File: config.mk
export PLATFORM = asap7
export DESIGN_NAME = oob_dev_ctrl
export DESIGN_NICKNAME = d
export VERILOG_FILES = /design/src/rtl/oob_dev_pkg.sv /design/src/rtl/oob_prim_detect.sv /design/src/rtl/oob_dev_ctrl.sv
export SDC_FILE = /design/constraint.sdc
export NUM_CORES = 1
export LEC_CHECK = 0
export BUFFER_PORTS_ARGS = -buffer_cell BUFx3_ASAP7_75t_R
export CAP_MARGIN = 40
export CORE_MARGIN = 1
export CORE_UTILIZATION = 45
export CORNER = TC
export CTS_BUF_LIST = BUFx4_ASAP7_75t_R
export CTS_CLUSTER_DIAMETER = 10
export DETAILED_ROUTE_END_ITERATION = 8
export PLACE_DENSITY = 0.72
export SYNTH_ARGS = -nofsm -noshare
export SYNTH_HDL_FRONTEND = slang
export SYNTH_SLANG_ARGS = --single-unit
File: constraint.sdc
# times in ps, capacitances in fF
create_clock -name clk -period 870 [get_ports clk]
set_input_delay 43.5 -clock clk [delete_from_list [all_inputs] [get_ports clk]]
set_output_delay 43.5 -clock clk [all_outputs]
set_load 2 [all_outputs]
File: src/rtl/oob_dev_pkg.sv
// Shared constants, state encodings and tx-word helpers for the device-side OOB sequencer.
package oob_dev_pkg;

    localparam logic [31:0] ALIGN_P      = 32'h7B4A_4ABC;
    localparam logic [31:0] SYNC_P       = 32'hB5B5_957C;
    localparam logic [3:0]  PRIM_K       = 4'b0001;
    localparam logic [7:0]  PRIM_BYTE0   = 8'h7C;
    localparam int          NONALIGN_CNT = 3;

    localparam logic [3:0] ST_IDLE        = 4'd0;
    localparam logic [3:0] ST_WAIT_RST    = 4'd1;
    localparam logic [3:0] ST_SEND_INIT   = 4'd2;
    localparam logic [3:0] ST_WAIT_WAKE   = 4'd3;
    localparam logic [3:0] ST_SEND_WAKE   = 4'd4;
    localparam logic [3:0] ST_WAIT_ACTIVE = 4'd5;
    localparam logic [3:0] ST_SEND_ALIGN  = 4'd6;
    localparam logic [3:0] ST_SEND_SYNC   = 4'd7;
    localparam logic [3:0] ST_LINKUP      = 4'd8;

    typedef struct packed {
        logic [31:0] data;
        logic [3:0]  charisk;
    } tx_word_t;

    function automatic logic is_timed(input logic [3:0] st);
        return st inside {ST_SEND_INIT, ST_WAIT_WAKE, ST_SEND_WAKE,
                          ST_WAIT_ACTIVE, ST_SEND_ALIGN, ST_SEND_SYNC};
    endfunction

    function automatic logic tx_active(input logic [3:0] st);
        return st inside {ST_SEND_ALIGN, ST_SEND_SYNC, ST_LINKUP};
    endfunction

    function automatic tx_word_t tx_select(input logic [3:0]  st,
                                           input logic [31:0] data,
                                           input logic [3:0]  charisk);
        tx_word_t w;
        case (st)
            ST_SEND_ALIGN: w = '{data: ALIGN_P, charisk: PRIM_K};
            ST_SEND_SYNC:  w = '{data: SYNC_P,  charisk: PRIM_K};
            ST_LINKUP:     w = '{data: data,    charisk: charisk};
            default:       w = '0;
        endcase
        return w;
    endfunction

endpackage

File: src/rtl/oob_prim_detect.sv
// Registered ALIGNp detector and consecutive non-ALIGN primitive counter on the rx word stream.
module oob_prim_detect
    import oob_dev_pkg::*;
(
    input  logic        clk,
    input  logic        rst_n,
    input  logic [31:0] rxdata_in,
    input  logic [3:0]  rxcharisk_in,
    input  logic        rxbyteisaligned,
    output logic        align_det,
    output logic        nonalign3_det
);

    localparam int CNT_W = $clog2(NONALIGN_CNT + 1);

    logic [CNT_W-1:0] prim_cnt;
    logic [CNT_W-1:0] prim_cnt_nxt;
    logic             is_align;
    logic             is_prim;

    // ALIGNp has byte0 0xBC, so it never qualifies as a non-ALIGN primitive and breaks the run.
    always_comb begin
        is_align     = rxbyteisaligned && (rxcharisk_in == PRIM_K) && (rxdata_in == ALIGN_P);
        is_prim      = rxbyteisaligned && (rxcharisk_in == PRIM_K) && (rxdata_in[7:0] == PRIM_BYTE0);
        // NOTE: default first so every path assigns it; otherwise a latch is inferred.
        prim_cnt_nxt = prim_cnt;
        if (!is_prim) begin
            prim_cnt_nxt = '0;
        end else if (prim_cnt != CNT_W'(NONALIGN_CNT)) begin
            prim_cnt_nxt = prim_cnt + 1'b1;
        end
    end

    always_ff @(posedge clk) begin
        if (!rst_n) begin
            prim_cnt      <= '0;
            align_det     <= 1'b0;
            nonalign3_det <= 1'b0;
        end else begin
            // NOTE: non-blocking so every register samples pre-edge values regardless of order.
            prim_cnt      <= prim_cnt_nxt;
            align_det     <= is_align;
            nonalign3_det <= (prim_cnt_nxt == CNT_W'(NONALIGN_CNT));
        end
    end

endmodule

File: src/rtl/oob_dev_ctrl.sv
// Device-side SATA OOB responder: answers COMRESET/COMWAKE, then ALIGNp/SYNCp until link-up.
module oob_dev_ctrl
    import oob_dev_pkg::*;
#(
    parameter int DATA_BYTE_WIDTH = 4,
    parameter int CLK_SPEED_GRADE = 1,
    parameter int TIMEOUT_CYCLES  = 65536
) (
    input  logic                         clk,
    input  logic                         rst_n,
    input  logic                         gtx_ready,
    input  logic                         rxcominitdet_in,
    input  logic                         rxcomwakedet_in,
    input  logic                         rxelecidle_in,
    input  logic                         txcomfinish_in,
    input  logic                         rxbyteisaligned,
    input  logic [DATA_BYTE_WIDTH*8-1:0] rxdata_in,
    input  logic [DATA_BYTE_WIDTH-1:0]   rxcharisk_in,
    input  logic [DATA_BYTE_WIDTH*8-1:0] txdata_in,
    input  logic [DATA_BYTE_WIDTH-1:0]   txcharisk_in,
    output logic                         txcominit,
    output logic                         txcomwake,
    output logic                         txelecidle,
    output logic [DATA_BYTE_WIDTH*8-1:0] txdata_out,
    output logic [DATA_BYTE_WIDTH-1:0]   txcharisk_out,
    output logic                         phy_ready,
    output logic                         link_up,
    output logic                         oob_error,
    output logic [3:0]                   debug_state
);

    localparam int unsigned LIMIT = TIMEOUT_CYCLES * CLK_SPEED_GRADE;
    localparam int          CNT_W = $clog2(LIMIT + 1);

    logic [3:0]       state;
    logic [3:0]       state_nxt;
    logic [CNT_W-1:0] tmo_cnt;
    logic             tmo_hit;
    logic             timeout_take;
    logic             restart;
    logic             entering;
    logic             align_det;
    logic             nonalign3_det;
    tx_word_t         tx_nxt;

    oob_prim_detect u_prim_detect (
        .clk             (clk),
        .rst_n           (rst_n),
        .rxdata_in       (rxdata_in),
        .rxcharisk_in    (rxcharisk_in),
        .rxbyteisaligned (rxbyteisaligned),
        .align_det       (align_det),
        .nonalign3_det   (nonalign3_det)
    );

    always_comb begin
        restart      = gtx_ready && rxcominitdet_in && (state != ST_IDLE) && (state != ST_WAIT_RST);
        tmo_hit      = is_timed(state) && (tmo_cnt == CNT_W'(LIMIT - 1));
        state_nxt    = state;
        timeout_take = 1'b0;
        if (!gtx_ready) begin
            state_nxt = ST_IDLE;
        end else if (restart) begin
            state_nxt = ST_SEND_INIT;
        end else if (tmo_hit) begin
            state_nxt    = ST_WAIT_RST;
            timeout_take = 1'b1;
        end else begin
            case (state)
                ST_IDLE:        state_nxt = ST_WAIT_RST;
                ST_WAIT_RST:    if (rxcominitdet_in) state_nxt = ST_SEND_INIT;
                ST_SEND_INIT:   if (txcomfinish_in)  state_nxt = ST_WAIT_WAKE;
                ST_WAIT_WAKE:   if (rxcomwakedet_in) state_nxt = ST_SEND_WAKE;
                ST_SEND_WAKE:   if (txcomfinish_in)  state_nxt = ST_WAIT_ACTIVE;
                ST_WAIT_ACTIVE: if (!rxelecidle_in)  state_nxt = ST_SEND_ALIGN;
                ST_SEND_ALIGN:  if (align_det)       state_nxt = ST_SEND_SYNC;
                ST_SEND_SYNC:   if (nonalign3_det)   state_nxt = ST_LINKUP;
                ST_LINKUP:      state_nxt = ST_LINKUP;
                default:        state_nxt = ST_IDLE;
            endcase
        end
        // A host COMRESET while already in SEND_INIT counts as a fresh entry.
        entering = (state_nxt != state) || restart;
        tx_nxt   = tx_select(state, txdata_in, txcharisk_in);
    end

    always_ff @(posedge clk) begin
        if (!rst_n) begin
            state         <= ST_IDLE;
            tmo_cnt       <= '0;
            txcominit     <= 1'b0;
            txcomwake     <= 1'b0;
            txelecidle    <= 1'b1;
            txdata_out    <= '0;
            txcharisk_out <= '0;
            phy_ready     <= 1'b0;
            link_up       <= 1'b0;
            oob_error     <= 1'b0;
        end else begin
            state <= state_nxt;
            if (entering) begin
                tmo_cnt <= '0;
            end else if (tmo_cnt != CNT_W'(LIMIT)) begin
                tmo_cnt <= tmo_cnt + 1'b1;
            end
            txcominit     <= entering && (state_nxt == ST_SEND_INIT);
            txcomwake     <= entering && (state_nxt == ST_SEND_WAKE);
            link_up       <= entering && (state_nxt == ST_LINKUP);
            oob_error     <= timeout_take;
            txelecidle    <= !tx_active(state_nxt);
            phy_ready     <= (state_nxt == ST_LINKUP) && gtx_ready && rxbyteisaligned;
            txdata_out    <= tx_nxt.data;
            txcharisk_out <= tx_nxt.charisk;
        end
    end

    assign debug_state = state;

endmodule

* Word-level counts from Yosys, hierarchy flattened
Index checks and enable logic that the tools add are counted.
** Word-level totals
- Output and inout port bits :: 46
- Logic and storage cells :: 74
- Bits in registers :: 67
** Operators by class
- Muxes and demuxes :: 15
- Reduce and logical (&&, ||, !) cells :: 20
- Bitwise logic cells :: 2
- Eq/ne operators :: 22
- Add/subtract/negate cells :: 2
** Operator list (count)
- $pmux W36 S3 :: 1
- $mux W4 :: 10
- $pmux W4 S9 :: 1
- $eq A32 B31 Y1 const B :: 1
- $eq A4 B3 Y1 const B :: 7
- $add A17 B1 Y17 const B :: 1
- $eq A17 B16 Y1 const B :: 1
- $ne A17 B17 Y1 const B :: 1
- $eq A4 B2 Y1 const B :: 3
- $logic_and A1 B1 Y1 :: 12
- $eq A4 B1 Y1 const B :: 2
- $eq A4 B4 Y1 const B :: 2
- $eq A8 B7 Y1 const B :: 1
- $reduce_bool A6 Y1 :: 1
- $logic_not A4 Y1 :: 1
- $mux W2 :: 2
- $ne A4 B1 Y1 const B :: 1
- $ne A4 B4 Y1 :: 1
- $reduce_bool A4 Y1 :: 1
- $reduce_bool A3 Y1 :: 1
- $reduce_or A3 Y1 :: 1
- $add A2 B1 Y2 const B :: 1
- $eq A2 B2 Y1 const B :: 1
- $ne A2 B2 Y1 const B :: 1
- other kinds (5) :: 6

* Depth between registers and ports, before layout
Gate-level depths: netlist (run 1).
- Word-level depth :: 9
- Gate-level depth with buffers :: 8

* Cells and area by module
Synthesis (run 1) repeated with hierarchy kept, for this count alone.
** Unflattened totals
- Cell total of the unflattened synthesis :: 338
- Area, all modules :: 42.880 um^2
** Modules (own cells, without submodules)
- oob_dev_ctrl :: area each 39.410 um^2, cells each 306, instances 1
- oob_prim_detect :: area each 3.470 um^2, cells each 32, instances 1

* Least setup slack after synthesis (run 1)
No wires, ideal clock.
- Path kind :: register to register
- Start :: register tmo_cnt[1]
- End :: register tmo_cnt[6]
- Path buffers :: 2
- Stages on the path, launching flop included :: 9
- Setup time :: 20.5 ps
- Data arrival time :: 322.1 ps
- Path slack :: 527.4 ps
- Required time :: 849.5 ps
- Path through :: DFFHQNx1 OR4x2 OR2x2 BUFx6f NOR3x2 AOI221x1 XNOR2x2 BUFx4f AND4x2
** Between the ends
- Word-level cells in the longest chain between the ends :: 8
** RTL lines
- start: declaration :: line oob_dev_ctrl.sv:37 : logic [CNT_W-1:0] tmo_cnt;
- start signal: assignment :: line oob_dev_ctrl.sv:104 : tmo_cnt <= tmo_cnt + 1'b1;
- $eq A17 B16 Y1 :: line oob_dev_ctrl.sv:58 : tmo_hit = is_timed(state) && (tmo_cnt == CNT_W'(LIMIT - 1));
- $logic_and A1 B1 Y1 :: line oob_dev_ctrl.sv:58
- $mux W4 :: line oob_dev_ctrl.sv:65 : end else if (tmo_hit) begin
- $mux W4 :: line oob_dev_ctrl.sv:63 : end else if (restart) begin
- $mux W4 :: line oob_dev_ctrl.sv:61 : if (!gtx_ready) begin
- $ne A4 B4 Y1 :: line oob_dev_ctrl.sv:83 : entering = (state_nxt != state) || restart;
- $logic_or A1 B1 Y1 :: line oob_dev_ctrl.sv:83
- $reduce_or A2 Y1 (no line)
Several ways; a longest one is shown, not always the timed one.
A chain may end at the register's enable or synchronous reset.

* Final worst setup path (run 1)
- Start :: register state[2] (netlist: debug_state[2])
- End :: register txdata_out[30]
** Between the ends
- Word-level cells in the longest chain between the ends :: 2
** RTL lines
- start: declaration :: line oob_dev_ctrl.sv:35 : logic [3:0] state;
- start signal: assignment :: line oob_dev_ctrl.sv:100 : state <= state_nxt;
- $eq A4 B4 Y1 or $eq A4 B3 Y1 (tied branches) :: line oob_dev_pkg.sv:38 : case (st)
- $pmux W36 S3 (*) :: line oob_dev_pkg.sv:38
- end signal: assignment :: line oob_dev_ctrl.sv:112 : txdata_out <= tx_nxt.data;
- end: declaration :: line oob_dev_ctrl.sv:24 : output logic [DATA_BYTE_WIDTH*8-1:0] txdata_out,
Every way passes the cells marked *; elsewhere a longest branch is shown, timed or not.

==> key figures, run 1 <==
Detailed routing
  – Length of routed M3 wiring: 385 um
  – Aggregate routed wire length: 893 um
  – Antenna-violating nets left: 0
  – Count of TritonRoute iterations in the first routing pass: 4
  – Total number of vias: 3317
  – Number of design rule violations left after detail routing: 0
  – Length of routed wiring on M2: 310 um
  – Detailed-routed wire length on M4: 152 um
  – Routed wirelength normalized by instance count: 1.62 um
  – Starting DRT DRC Count: 79
  – Detail-routed via count per cell: 6.03

Setup path
  – Setup slack on the worst flop-to-flop path: 475 ps
  – RR Endpoint: txdata_out[30]$_SDFF_PN0_
  – Endpoint kind of the worst setup timing path: register
  – Category of the worst setup path launch point: register
  – Critical path required time: 919 ps
  – Critical Setup Path Class: reg -> reg
  – Worst R2R Start: debug_state[2]$_SDFF_PN0_
  – Number of cells traversed by the worst register-to-register path: 5
  – Crit Path Max Fanout: 29
  – Signal arrival time at the worst endpoint: 444 ps

Timing
  – Shortest clock period the worst path allows after layout: 395 ps
  – Final setup violation count: 0
  – Final clock period utilization by the worst path: 0.454
  – Number of slew-limit violations in the final report: 0
  – Max transition margin: 0.435
  – Hold WS: 2.71 ps
  – Hold Fails Final Rpt: 0
  – Unrepaired setup endpoints after global routing: false
  – Final clock skew: 3.67 ps
  – Fmax: 2530 MHz
  – Sum of negative setup slack: 0 ps
  – Slew at the pin with the worst max-slew slack: 181 ps

Worst hold path
  – Depth of the worst hold-timing path: 2
  – Worst-case hold path end point: txcominit$_SDFF_PN0_
  – Worst min-delay path class: in -> reg
  – Worst min-delay path startpoint: gtx_ready

GRT
  – Number of global-route vias before repair: 3255
  – Global route total overflow: 0
  – Maximum number of pins on one net before global-route repair: 30
  – All-Layer GR Usage: 0.0786
  – Global-route wire length before repair: 1440 um

Placed design
  – # port buffers: 125
  – Post-DP HPWL: 713 um
  – RePlAce Congestion: 0.544

Logic synthesis
  – Post-synth ARST share: 0
  – Netlist area before placement: 44.0 um^2
  – Average instance area after synthesis: 0.130 um^2
  – Number of warnings issued by yosys: 1
  – Number of standard cells after synthesis: 338
  – #FFs+latches synth: 67
  – Mapped Nets: 418
  – Count of unique library cells instantiated by Yosys: 37
  – Register area share after synthesis: 0.444
  – Most used flip-flop cell after synthesis: DFFHQNx1_ASAP7_75t_R

Clock tree
  – CTS HTree Levels: 3
  – Clock-pin slew reported for the worst setup and hold paths after clock tree synthesis: 22 ps
  – Total CTS buffers: 9
  – Clock Root Buffer: BUFx4_ASAP7_75t_R
  – Clock Latency Late Sink: 61 ps
  – Maximum buffer depth of the clock tree: 2
  – CTS sink count: 67
  – # resized after CTS: 0
  – TritonCTS clock tree: done

Die
  – IO Pins: 126
  – Chip Width: 11.9 um
  – Vertical die dimension: 11.9 um
  – Core Rows: 36
  – Core Area: 95.5 um^2
  – Starting density of the core: 0.461
  – Die area: 141 um^2

Run
  – Number of maximum-capacitance violations: 0

Layout
  – Final net count: 553
  – Fraction of final layout cells with drive strength greater than 1: 0.525
  – Ant. Diodes: 0
  – Layout-stage area growth over the synthesis result: 31.9%
  – Fill cell instance count of the final layout: 508

Pwr
  – Power per cell area: 2850 nW/um^2
  – Max VDD drop: 1.10 mV
  – Leakage power figure: 61.3 nW
  – Total power of the final layout: 0.166 mW

Run status
  – Result of the run: completed
[metrics by stage]
step                      instances   util  setup slack [ps]  cell area, um^2
after floorplan                 338      -               527             44.0
after global placement          518  0.580               480             55.4
after detailed placement        518  0.580               475             55.4
after CTS                       548  0.606               475             57.9
after global routing            550  0.607               457             58.0
final                           550  0.607               475             58.0
[layout make-up]
type / instances / area, um^2 / share of cell area
clock buffer: 9 / 0.919 / 0.0158
sequential: 67 / 19.5 / 0.337
multi-input combinational: 193 / 20.1 / 0.346
inverter: 61 / 2.74 / 0.0472
timing repair buffer: 141 / 12.1 / 0.209
tap: 72 / 2.10 / 0.0362
clock inverter: 7 / 0.539 / 0.00930
[synth_stat cells, types with 2 or more instances]
library cell / count / area, um^2
OR5x1_ASAP7_75t_R: 3 / 0.350
DFFHQNx1_ASAP7_75t_R: 67 / 19.5
AND5x1_ASAP7_75t_R: 4 / 0.467
NAND2x1_ASAP7_75t_R: 3 / 0.262
XOR2x2_ASAP7_75t_R: 12 / 1.92
OA211x2_ASAP7_75t_R: 2 / 0.233
OR4x2_ASAP7_75t_R: 3 / 0.350
AND4x1_ASAP7_75t_R: 8 / 0.816
AND2x2_ASAP7_75t_R: 40 / 3.50
BUFx2_ASAP7_75t_R: 10 / 0.729
OR2x2_ASAP7_75t_R: 5 / 0.437
AO21x1_ASAP7_75t_R: 35 / 3.06
AND4x2_ASAP7_75t_R: 18 / 2.10
BUFx6f_ASAP7_75t_R: 4 / 0.583
INVx3_ASAP7_75t_R: 2 / 0.146
XNOR2x2_ASAP7_75t_R: 3 / 0.481
NOR2x1_ASAP7_75t_R: 5 / 0.437
BUFx4f_ASAP7_75t_R: 2 / 0.233
AND3x1_ASAP7_75t_R: 15 / 1.31
INVx1_ASAP7_75t_R: 58 / 2.54
OR3x1_ASAP7_75t_R: 12 / 1.05
AOI21x1_ASAP7_75t_R: 6 / 0.700
OAI21x1_ASAP7_75t_R: 5 / 0.583
OA21x2_ASAP7_75t_R: 3 / 0.306
[power breakdown]
group          internal, mW  switching [mW]  total, mW
logic                0.0110         0.00670     0.0177
clock network        0.0219          0.0339     0.0558
registers            0.0912        0.000865     0.0921
total                 0.124          0.0414      0.166
[flip-flops by register name, indices dropped and copies added, names as in the netlist]
register / count
txdata_out: 32
tmo_cnt: 17
debug_state: 4
txcharisk_out: 4
u_prim_detect.prim_cnt: 2
link_up: 1
oob_error: 1
phy_ready: 1
txcominit: 1
txcomwake: 1
txelecidle: 1
u_prim_detect.align_det: 1
u_prim_detect.nonalign3_det: 1
[layout by cell type (no fill, tap or decap), types with 3 or more instances in the layout]
cell type             Yosys  final
DFFHQNx1_ASAP7_75t_R     67     67
INVx1_ASAP7_75t_R        58     58
BUFx2_ASAP7_75t_R        10     16
AND4x2_ASAP7_75t_R       18     18
INVx3_ASAP7_75t_R         2      3
XOR2x2_ASAP7_75t_R       12     12
AND4x1_ASAP7_75t_R        8      8
NOR2x1_ASAP7_75t_R        5      5
XNOR2x2_ASAP7_75t_R       3      3
BUFx4_ASAP7_75t_R         0      9
OR4x2_ASAP7_75t_R         3      3
AO21x1_ASAP7_75t_R       35     35
BUFx3_ASAP7_75t_R         1    125
OAI21x1_ASAP7_75t_R       5      5
OA21x2_ASAP7_75t_R        3      3
AND5x1_ASAP7_75t_R        4      4
INVx2_ASAP7_75t_R         1      4
OR2x2_ASAP7_75t_R         5      5
OR3x1_ASAP7_75t_R        12     12
AND3x1_ASAP7_75t_R       15     15
NAND2x1_ASAP7_75t_R       3      3
AND2x2_ASAP7_75t_R       40     40
OR5x1_ASAP7_75t_R         3      3
AOI21x1_ASAP7_75t_R       6      6
[critical path, cell delays in order (launching register included)]
cell	delay (ps)
DFFHQNx1_ASAP7_75t_R	99
AND2x2_ASAP7_75t_R	40
AND3x1_ASAP7_75t_R	98
AND2x2_ASAP7_75t_R	57
OR2x2_ASAP7_75t_R	52
AND2x2_ASAP7_75t_R	29
[cells by family (layout without fill, tap and decap cells)]
group,after synthesis,after routing,synth area share
DFF,67,67,0.444
buffers and inverters,78,218,0.0994
and+or+nand+nor,122,122,0.272
AOI/OAI and AO/OA,56,56,0.130
xor gates and xnor gates,15,15,0.0547
[how the worst max path moves through the flow]
stage / start / slack (ps) / to / depth (start not counted)
floorplan: tmo_cnt[1]$_SDFFE_PP0P_ / 527 / tmo_cnt[6]$_SDFFE_PP0P_ / 8
global placement: debug_state[2]$_SDFF_PN0_ / 480 / txdata_out[27]$_SDFF_PN0_ / 5
detailed placement: debug_state[2]$_SDFF_PN0_ / 475 / txdata_out[30]$_SDFF_PN0_ / 5
finish: debug_state[2]$_SDFF_PN0_ / 475 / txdata_out[30]$_SDFF_PN0_ / 5
global route: debug_state[2]$_SDFF_PN0_ / 457 / txdata_out[23]$_SDFF_PN0_ / 5
CTS: debug_state[2]$_SDFF_PN0_ / 475 / txdata_out[30]$_SDFF_PN0_ / 5
[routing by layer]
layer / track usage / part of all wire
M3: 0.149 / 0.43
M5: 0.0210 / 0.049
M7: 0 / 0
M4: 0.0555 / 0.17
M2: 0.162 / 0.35
M6: 0 / 0
[timing repair]
item	4_1_cts	5_1_grt
hold buffers	14	2
setup buffers	0	0
endpoints found under the hold margin	14	2
(Power assumes the default switching activity.)
==> run 2: changes to the inputs <==
Settings changed: ABC_AREA set to 1, PLACE_DENSITY 0.72 to 0.7.
Clock period 870 ps to 390 ps, I/O delays scaled along.
==> run 2 against run 1 <==
Against the previous run: maximum frequency up 9.5%; design area up 20%; global-route usage up 0.52 points; sequential cell count unchanged; count of clock-buffer cells in the layout up 1; cell count increased by 20%; die area grew 11%; worst hold slack better by 1.9 ps; clock skew up 0.15 ps; core utilization grew 3.9 points; critical path type unchanged.
==> key figures, run 2 <==
Layout
  – Area used by multi-input combinational logic: 25.7 um^2 (+28%)
  – Fraction of final layout cells with drive strength greater than 1: 0.507 (-0.0183)
  – Final net count: 660 (+19%)
  – Filler-free cell count of the finished design: 660 (+20%)
  – Top register by number of flip-flops: txdata_out
  – FF/Latch Area: 19.5 um^2 (unchanged)
  – Commonest non-fill, non-tap cell in the layout: BUFx3_ASAP7_75t_R
  – Regs by FF count: txdata_out: 32 flops, tmo_cnt: 17 flops
  – Layout-stage area growth over the synthesis result: 39.1%
  – Most frequent cells in the layout: 127 x BUFx3_ASAP7_75t_R, 86 x BUFx2_ASAP7_75t_R, 67 x DFFHQNx1_ASAP7_75t_R
  – Ant. Diodes: 0 (unchanged)
  – Max FFs per register: 32 (unchanged)
  – Cell area after layout: 69.5 um^2 (+20%)
  – Fill cell instance count of the final layout: 524 (+3.1%)

Pwr
  – Leakage power figure: 65.8 nW (+7.4%)
  – Net switching power figure: 0.0991 mW (+140%)
  – Switching share of power: 0.256 (+0.00597)
  – Part of the total power dissipated in combinational logic: 0.164 (+0.057)
  – Proportion of power drawn by flip-flops and latches: 0.533 (-0.023)
  – Clock network power share: 0.304 (-0.033)
  – Max VDD drop: 2.70 mV (+150%)
  – Internal power of the cells: 0.287 mW (+130%)
  – Power per cell area: 5560 nW/um^2 (+95%)

Die
  – Core Area: 107 um^2 (+13%)
  – Vertical die dimension: 12.5 um (+5.5%)
  – IO Pins: 126 (unchanged)
  – Core Rows: 38 (+5.6%)
  – Die area: 157 um^2 (+11%)
  – Starting density of the core: 0.465 (+0.00452)
  – Chip Width: 12.5 um (+5.5%)

Timing
  – Max transition margin: 0.529 (+0.0938)
  – Fmax: 2770 MHz (+9.5%)
  – Final clock period utilization by the worst path: 0.924 (+0.470)
  – Sum of negative setup slack: 0 ps (unchanged)
  – Slew at the pin with the worst max-slew slack: 151 ps (-30.0 ps)
  – Final setup violation count: 0 (unchanged)
  – Hold Fails Final Rpt: 0 (unchanged)
  – Unrepaired setup endpoints after global routing: false
  – Number of slew-limit violations in the final report: 0 (unchanged)
  – Final clock skew: 3.81 ps (+0.149 ps)
  – Shortest clock period the worst path allows after layout: 360 ps (-34.4 ps)

Clock tree
  – CTS sink count: 67 (unchanged)
  – Clock-pin slew reported for the worst setup and hold paths after clock tree synthesis: 21 ps (about the same)
  – TritonCTS clock tree: done
  – Clock Root Buffer: BUFx4_ASAP7_75t_R
  – Post-CTS setup buffers: 0 (unchanged)
  – Maximum buffer depth of the clock tree: 2 (unchanged)
  – Clock Latency Late Sink: 61 ps (about the same)
  – Total CTS buffers: 9 (unchanged)
  – CTS HTree Levels: 3 (unchanged)

Setup path
  – Longest individual stage delay on the worst path: 86 ps (-13 ps)
  – Most used cell, CP: NAND2x2_ASAP7_75t_R
  – Total buffers and inverters traversed by the critical path: 2 (+2)
  – Category of the worst setup path launch point: register
  – Crit Path Max Fanout: 17 (-41%)
  – Worst-path cell chain: INVx3 -> NOR2x2 -> NAND2x2 -> AOI21x1 -> NAND2x2 -> NOR2x2 -> NAND2x1 -> NAND2x1 -> NOR2x1 -> NAND2x2 -> BUFx6f -> NOR3x1
  – Endpoint kind of the worst setup timing path: register
  – Slowest cell on the critical path: DFFHQNx1_ASAP7_75t_R
  – Signal arrival time at the worst endpoint: 407 ps (-37 ps)
  – Critical Setup Path Class: reg -> reg
  – Kind of cell adding the most delay to the critical path: simple AND/OR/NAND/NOR gates
  – Critical path required time: 437 ps (-482 ps)

Logic synthesis
  – Post-synth ARST share: 0 (unchanged)
  – Synth top area cells: DFFHQNx1_ASAP7_75t_R 39%, NAND2x1_ASAP7_75t_R 8.4%, AOI21x1_ASAP7_75t_R 6.5%
  – #FFs+latches synth: 67 (unchanged)
  – Dominant cell type by area after synthesis: DFFHQNx1_ASAP7_75t_R
  – Count of unique library cells instantiated by Yosys: 29 (-22%)
  – Top-area cell type share of the netlist area: 0.391 (-0.0532)
  – Average instance area after synthesis: 0.135 um^2 (+4.1%)
  – Netlist area before placement: 50.0 um^2 (+14%)
  – Most repeated cell in the gate-level netlist after synthesis: DFFHQNx1_ASAP7_75t_R
  – Number of warnings issued by yosys: 1 (unchanged)
  – Register area share after synthesis: 0.391 (-0.0532)
  – Most used flip-flop cell after synthesis: DFFHQNx1_ASAP7_75t_R
  – Number of standard cells after synthesis: 369 (+9.2%)
  – Mapped Nets: 449 (+7.4%)
  – Commonest cells in the netlist: 67 x DFFHQNx1_ASAP7_75t_R, 64 x INVx1_ASAP7_75t_R, 48 x NAND2x1_ASAP7_75t_R, 28 x AOI21x1_ASAP7_75t_R, 24 x NOR2x1_ASAP7_75t_R

Placed design
  – Post-DP HPWL: 752 um (+5.4%)
  – Inst Count DP: 559 (+7.9%)
  – Dpl cell area: 62.0 um^2 (+12%)
  – # port buffers: 125 (unchanged)
  – RePlAce Congestion: 0.542 (-0.33%)

Detailed routing
  – Detail-routed via count per cell: 5.53 (-8.2%)
  – Number of design rule violations left after detail routing: 0 (unchanged)
  – Total number of vias: 3653 (+10%)
  – Count of TritonRoute iterations in the first routing pass: 2 (-2)
  – Antenna-violating nets left: 0 (unchanged)
  – Starting DRT DRC Count: 40 (-49%)
  – Aggregate routed wire length: 1040 um (+16%)
  – Routed wirelength normalized by instance count: 1.57 um (-3.2%)
  – Length of routed wiring on M2: 418 um (+35%)
  – Length of routed M3 wiring: 461 um (+20%)
  – Detailed-routed wire length on M4: 87 um (-43%)

GRT
  – Number of global-route vias before repair: 3793 (+17%)
  – Global-route wire length before repair: 1730 um (+20%)
  – All-Layer GR Usage: 0.0838 (+0.00524)
  – Global route total overflow: 0 (unchanged)
  – Maximum number of pins on one net before global-route repair: 29 (-3.3%)

Worst hold path
  – Worst min-delay path class: in -> reg

Run
  – Number of maximum-capacitance violations: 0 (unchanged)

Run status
  – Result of the run: completed
run 2: changes by cell type in the layout (fill, tap and decap cells not counted), moves of 18 or more:
| cell | delta |
|---|---|
| AO21x1_ASAP7_75t_R | -30 |
| NAND2x1_ASAP7_75t_R | +45 |
| NOR2x1_ASAP7_75t_R | +19 |
| AND2x2_ASAP7_75t_R | -30 |
| BUFx2_ASAP7_75t_R | +70 |
| AOI21x1_ASAP7_75t_R | +22 |
| AND4x2_ASAP7_75t_R | -18 |
run 2: cells by family (layout without fill, tap and decap cells):
family,after synthesis,after routing,share of synthesized area
and+or+nand+nor,152,152,0.353
buffers and inverters,84,299,0.0957
DFF,67,67,0.391
AOI/OAI and AO/OA,51,51,0.113
xor gates and xnor gates,15,15,0.0481
run 2: tightest hold or removal path: stages:
cell                 delay, ps
BUFx3_ASAP7_75t_R           15
NAND2x1_ASAP7_75t_R         12
AOI21x1_ASAP7_75t_R         13
AND2x2_ASAP7_75t_R          21
run 2: metal layers:
| metal | part of all wire | GRT usage | vias to the layer above |
|---|---|---|---|
| M4 | 0.084 | 0.0283 | 61 |
| M6 | 0 | 0 | 0 |
| M3 | 0.44 | 0.154 | 203 |
| M7 | 0 | 0 | - |
| M5 | 0.067 | 0.0471 | 0 |
| M2 | 0.40 | 0.184 | 1823 |
| M1 | - | - | 1566 |
run 2: area by class of cell:
| cell class | count | area share |
|---|---|---|
| clock buffer | 10 | 0.0147 |
| clock inverter | 5 | 0.00419 |
| inverter | 69 | 0.0449 |
| multi-input combinational | 218 | 0.369 |
| sequential | 67 | 0.281 |
| tap | 76 | 0.0319 |
| timing repair buffer | 215 | 0.254 |
run 2: timing repair:
| item | 4_1_cts | 5_1_grt |
|---|---|---|
| hold buffers | 86 | 0 |
| hold endpoints to repair | 44 | 0 |
| resized for setup | 0 | 0 |
run 2: metrics by stage:
| step | utilization | power (mW) | hold WS, ps | worst slack [ps] |
|---|---|---|---|---|
| global placement | 0.576 | 0.264 | 38.8 | 34.8 |
| global route | 0.647 | 0.398 | 0.479 | 12.0 |
| finish | 0.647 | 0.387 | 4.65 | 29.5 |
| detailed placement | 0.576 | 0.264 | 38.8 | 30.8 |
| CTS | 0.647 | 0.388 | 2.45 | 31.3 |
| floorplan | - | 0.243 | 22.7 | 41.2 |
run 2: path summary, 6_finish.rpt:
check	startpoint	end	slack, ps	depth (start not counted)
worst max-delay path	debug_state[1]$_SDFF_PN0_	tmo_cnt[1]$_SDFFE_PP0P_	30	12
worst min-delay path	rxcominitdet_in	txcominit$_SDFF_PN0_	5	4
worst max register to register	debug_state[1]$_SDFF_PN0_	tmo_cnt[1]$_SDFFE_PP0P_	30	12
worst min register to register	u_prim_detect.prim_cnt[0]$_SDFF_PN0_	u_prim_detect.prim_cnt[0]$_SDFF_PN0_	62	1
run 2: power by group through the flow:
stage | logic (mW) | clock network (mW) | registers, mW
CTS | 0.0630 | 0.119 | 0.206
finish | 0.0632 | 0.117 | 0.206
global placement | 0.0494 | 0 | 0.214
global route | 0.0659 | 0.127 | 0.206
floorplan | 0.0290 | 0 | 0.214
detailed placement | 0.0497 | 0 | 0.214
==> run 3: changes to the inputs <==
Settings changed: CTS_BUF_LIST BUFx4_ASAP7_75t_R to BUFx8_ASAP7_75t_R.
==> run 3 against run 2 <==
Against the previous run: global-route usage down 0.60 points; register-to-register slack is essentially flat; maximum frequency up 0.26%; wire length shrank 6.0%; first-iteration DRC count rose by 53%; sequential power hardly changed; combinational power is 10% lower; sequential share of layout area rose by 0.91 points; non-clock buffer count shrank 43; clock skew shrank 1.0 ps; power rose by 14%; critical endpoint unchanged; design area shrank 3.1%.
==> key figures, run 3 (synthesis results as in run 2) <==
Setup path
  – Setup slack on the worst flop-to-flop path: 30 ps (about the same)
  – Category of the worst setup path launch point: register
  – Depth of the critical timing path with buffers and inverters included: 12 (unchanged)
  – RR Endpoint: tmo_cnt[1]$_SDFFE_PP0P_
  – Number of cells traversed by the worst register-to-register path: 12 (unchanged)
  – Most used cell, CP: NAND2x2_ASAP7_75t_R
  – Kind of cell adding the most delay to the critical path: simple AND/OR/NAND/NOR gates
  – Endpoint kind of the worst setup timing path: register
  – Crit path launch: debug_state[1]$_SDFF_PN0_
  – Worst-path cell chain: INVx3 -> NOR2x2 -> NAND2x2 -> AOI21x1 -> NAND2x2 -> NOR2x2 -> NAND2x1 -> NAND2x1 -> NOR2x1 -> NAND2x2 -> BUFx6f -> NOR3x1
  – Critical path required time: 427 ps (-9 ps)
  – Signal arrival time at the worst endpoint: 397 ps (-10 ps)
  – Crit Path Max Fanout: 17 (unchanged)
  – Critical Setup Path Class: reg -> reg
  – Worst R2R Start: debug_state[1]$_SDFF_PN0_
  – Total buffers and inverters traversed by the critical path: 2 (unchanged)
  – Destination of the critical timing path: tmo_cnt[1]$_SDFFE_PP0P_
  – Longest individual stage delay on the worst path: 84 ps (-2 ps)
  – Slowest cell on the critical path: DFFHQNx1_ASAP7_75t_R

Clock tree
  – Maximum buffer depth of the clock tree: 2 (unchanged)
  – Cts hold-fix bufs: 41 (-52%)
  – Clock-pin slew reported for the worst setup and hold paths after clock tree synthesis: 14 ps (-7 ps)
  – Clock Root Buffer: BUFx8_ASAP7_75t_R
  – Post-CTS setup buffers: 0 (unchanged)
  – Clock Latency Late Sink: 52 ps (-9 ps)
  – CTS sink count: 67 (unchanged)
  – # resized after CTS: 0 (unchanged)
  – Total CTS buffers: 9 (unchanged)
  – CTS HTree Levels: 3 (unchanged)
  – TritonCTS clock tree: done

Detailed routing
  – Detailed-routed wire length on M4: 91 um (+4.6%)
  – Routed wirelength normalized by instance count: 1.58 um (+0.57%)
  – Highest signal layer in the routed design: M5
  – Starting DRT DRC Count: 61 (+53%)
  – Length of routed wiring on M2: 398 um (-4.8%)
  – Total number of vias: 3478 (-4.8%)
  – Number of design rule violations left after detail routing: 0 (unchanged)
  – Aggregate routed wire length: 975 um (-6.0%)
  – Length of routed M3 wiring: 414 um (-10%)
  – Detail-routed via count per cell: 5.64 (+1.8%)
  – Antenna-violating nets left: 0 (unchanged)
  – Count of TritonRoute iterations in the first routing pass: 3 (+1)

Die
  – IO Pins: 126 (unchanged)
  – Vertical die dimension: 12.5 um (unchanged)
  – Core Rows: 38 (unchanged)
  – Starting density of the core: 0.465 (unchanged)
  – Chip Width: 12.5 um (unchanged)
  – Die area: 157 um^2 (unchanged)
  – Core Area: 107 um^2 (unchanged)

Pwr
  – Proportion of power drawn by flip-flops and latches: 0.473 (-0.060)
  – Switching share of power: 0.224 (-0.0318)
  – Leakage power figure: 64.0 nW (-2.8%)
  – Net switching power figure: 0.0988 mW (-0.28%)
  – Max VDD drop: 3.38 mV (+25%)
  – Internal power of the cells: 0.341 mW (+19%)
  – Power per cell area: 6540 nW/um^2 (+18%)
  – Clock network power share: 0.398 (+0.094)
  – Part of the total power dissipated in combinational logic: 0.129 (-0.035)
  – Total power of the final layout: 0.440 mW (+14%)

Timing
  – Post-route setup slack: 30.5 ps (+0.949 ps)
  – Final clock skew: 2.77 ps (-1.05 ps)
  – Number of slew-limit violations in the final report: 0 (unchanged)
  – Final setup violation count: 0 (unchanged)
  – Hold WS: 2.36 ps (-2.28 ps)
  – Hold Fails Final Rpt: 0 (unchanged)
  – Unrepaired setup endpoints after global routing: false
  – Final clock period utilization by the worst path: 0.922 (-0.00243)
  – Sum of negative setup slack: 0 ps (unchanged)
  – Fmax: 2780 MHz (+0.26%)
  – Shortest clock period the worst path allows after layout: 360 ps (-0.949 ps)
  – Slew at the pin with the worst max-slew slack: 148 ps (-3.17 ps)
  – Max transition margin: 0.539 (+0.00992)

Layout
  – Filler-free cell count of the finished design: 617 (-6.5%)
  – Top register by number of flip-flops: txdata_out
  – Ant. Diodes: 0 (unchanged)
  – Fill cell instance count of the final layout: 537 (+2.5%)
  – Fraction of final layout cells with drive strength greater than 1: 0.466 (-0.0410)
  – Final Util: 0.627 (-0.0203)
  – Max FFs per register: 32 (unchanged)
  – Regs by FF count: txdata_out: 32 flops, tmo_cnt: 17 flops
  – Most frequent cells in the layout: 127 x BUFx3_ASAP7_75t_R, 67 x DFFHQNx1_ASAP7_75t_R, 65 x INVx1_ASAP7_75t_R
  – Cell area after layout: 67.3 um^2 (-3.1%)
  – Layout-stage area growth over the synthesis result: 34.7%
  – Final net count: 617 (-6.5%)
  – Commonest non-fill, non-tap cell in the layout: BUFx3_ASAP7_75t_R

Run status
  – Result of the run: completed

Placed design
  – Dpl cell area: 62.0 um^2 (unchanged)
  – Setup slack at placement: 30.8 ps (unchanged)
  – # port buffers: 125 (unchanged)
  – RePlAce Congestion: 0.542 (unchanged)
  – Inst Count DP: 559 (unchanged)
  – Post-DP HPWL: 752 um (unchanged)

Run
  – Number of maximum-capacitance violations: 0 (unchanged)

Worst hold path
  – Worst min-delay path class: in -> reg
  – Worst min-delay path startpoint: txcharisk_in[3]

GRT
  – Maximum number of pins on one net before global-route repair: 29 (unchanged)
  – Number of global-route vias before repair: 3533 (-6.9%)
  – Global route total overflow: 0 (unchanged)
  – All-Layer GR Usage: 0.0779 (-0.00596)
  – Global-route wire length before repair: 1610 um (-6.8%)
==> run 3: changes by cell type in the layout (fill, tap and decap cells not counted), sizes merged <==
cell  delta
BUF     -41
INV      -2
==> run 3: power groups by stage <==
stage	registers, mW	logic, mW	clock network, mW
after floorplan	0.214	0.0290	0
after global placement	0.214	0.0494	0
after detailed placement	0.214	0.0497	0
after CTS	0.208	0.0568	0.178
after global routing	0.208	0.0593	0.185
final	0.208	0.0569	0.175
==> run 3: worst min-delay path by stage <==
stage,endpoint,cells past startpoint
floorplan,phy_ready$_SDFF_PN0_,1
global placement,txcharisk_out[1]$_SDFF_PN0_,2
detailed placement,txdata_out[1]$_SDFF_PN0_,2
CTS,txcharisk_out[2]$_SDFF_PN0_,3
global route,txdata_out[13]$_SDFF_PN0_,3
finish,txcharisk_out[3]$_SDFF_PN0_,3
==> run 3: area by class of cell <==
type / instances / area (um^2) / area share
Clock inverter: 3 / 0.160 / 0.00238
Sequential cell: 67 / 19.5 / 0.290
Clock buffer: 12 / 2.10 / 0.0312
Inverter: 69 / 3.12 / 0.0463
Multi-Input combinational cell: 218 / 25.7 / 0.381
Timing Repair Buffer: 172 / 14.5 / 0.216
Tap cell: 76 / 2.22 / 0.0329
==> run 3: metal layers <==
layer  global-route usage  vias to the layer above
M2                  0.177                     1729
M4                 0.0270                       65
M7                      0                        -
M6                      0                        0
M3                  0.134                      205
M1                      -                     1479
M5                 0.0483                        0
==> run 3: worst min-delay path, delay by kind of cell <==
kind,cells,cell delay [ps]
simple gates,1,16
buf+inv,2,31
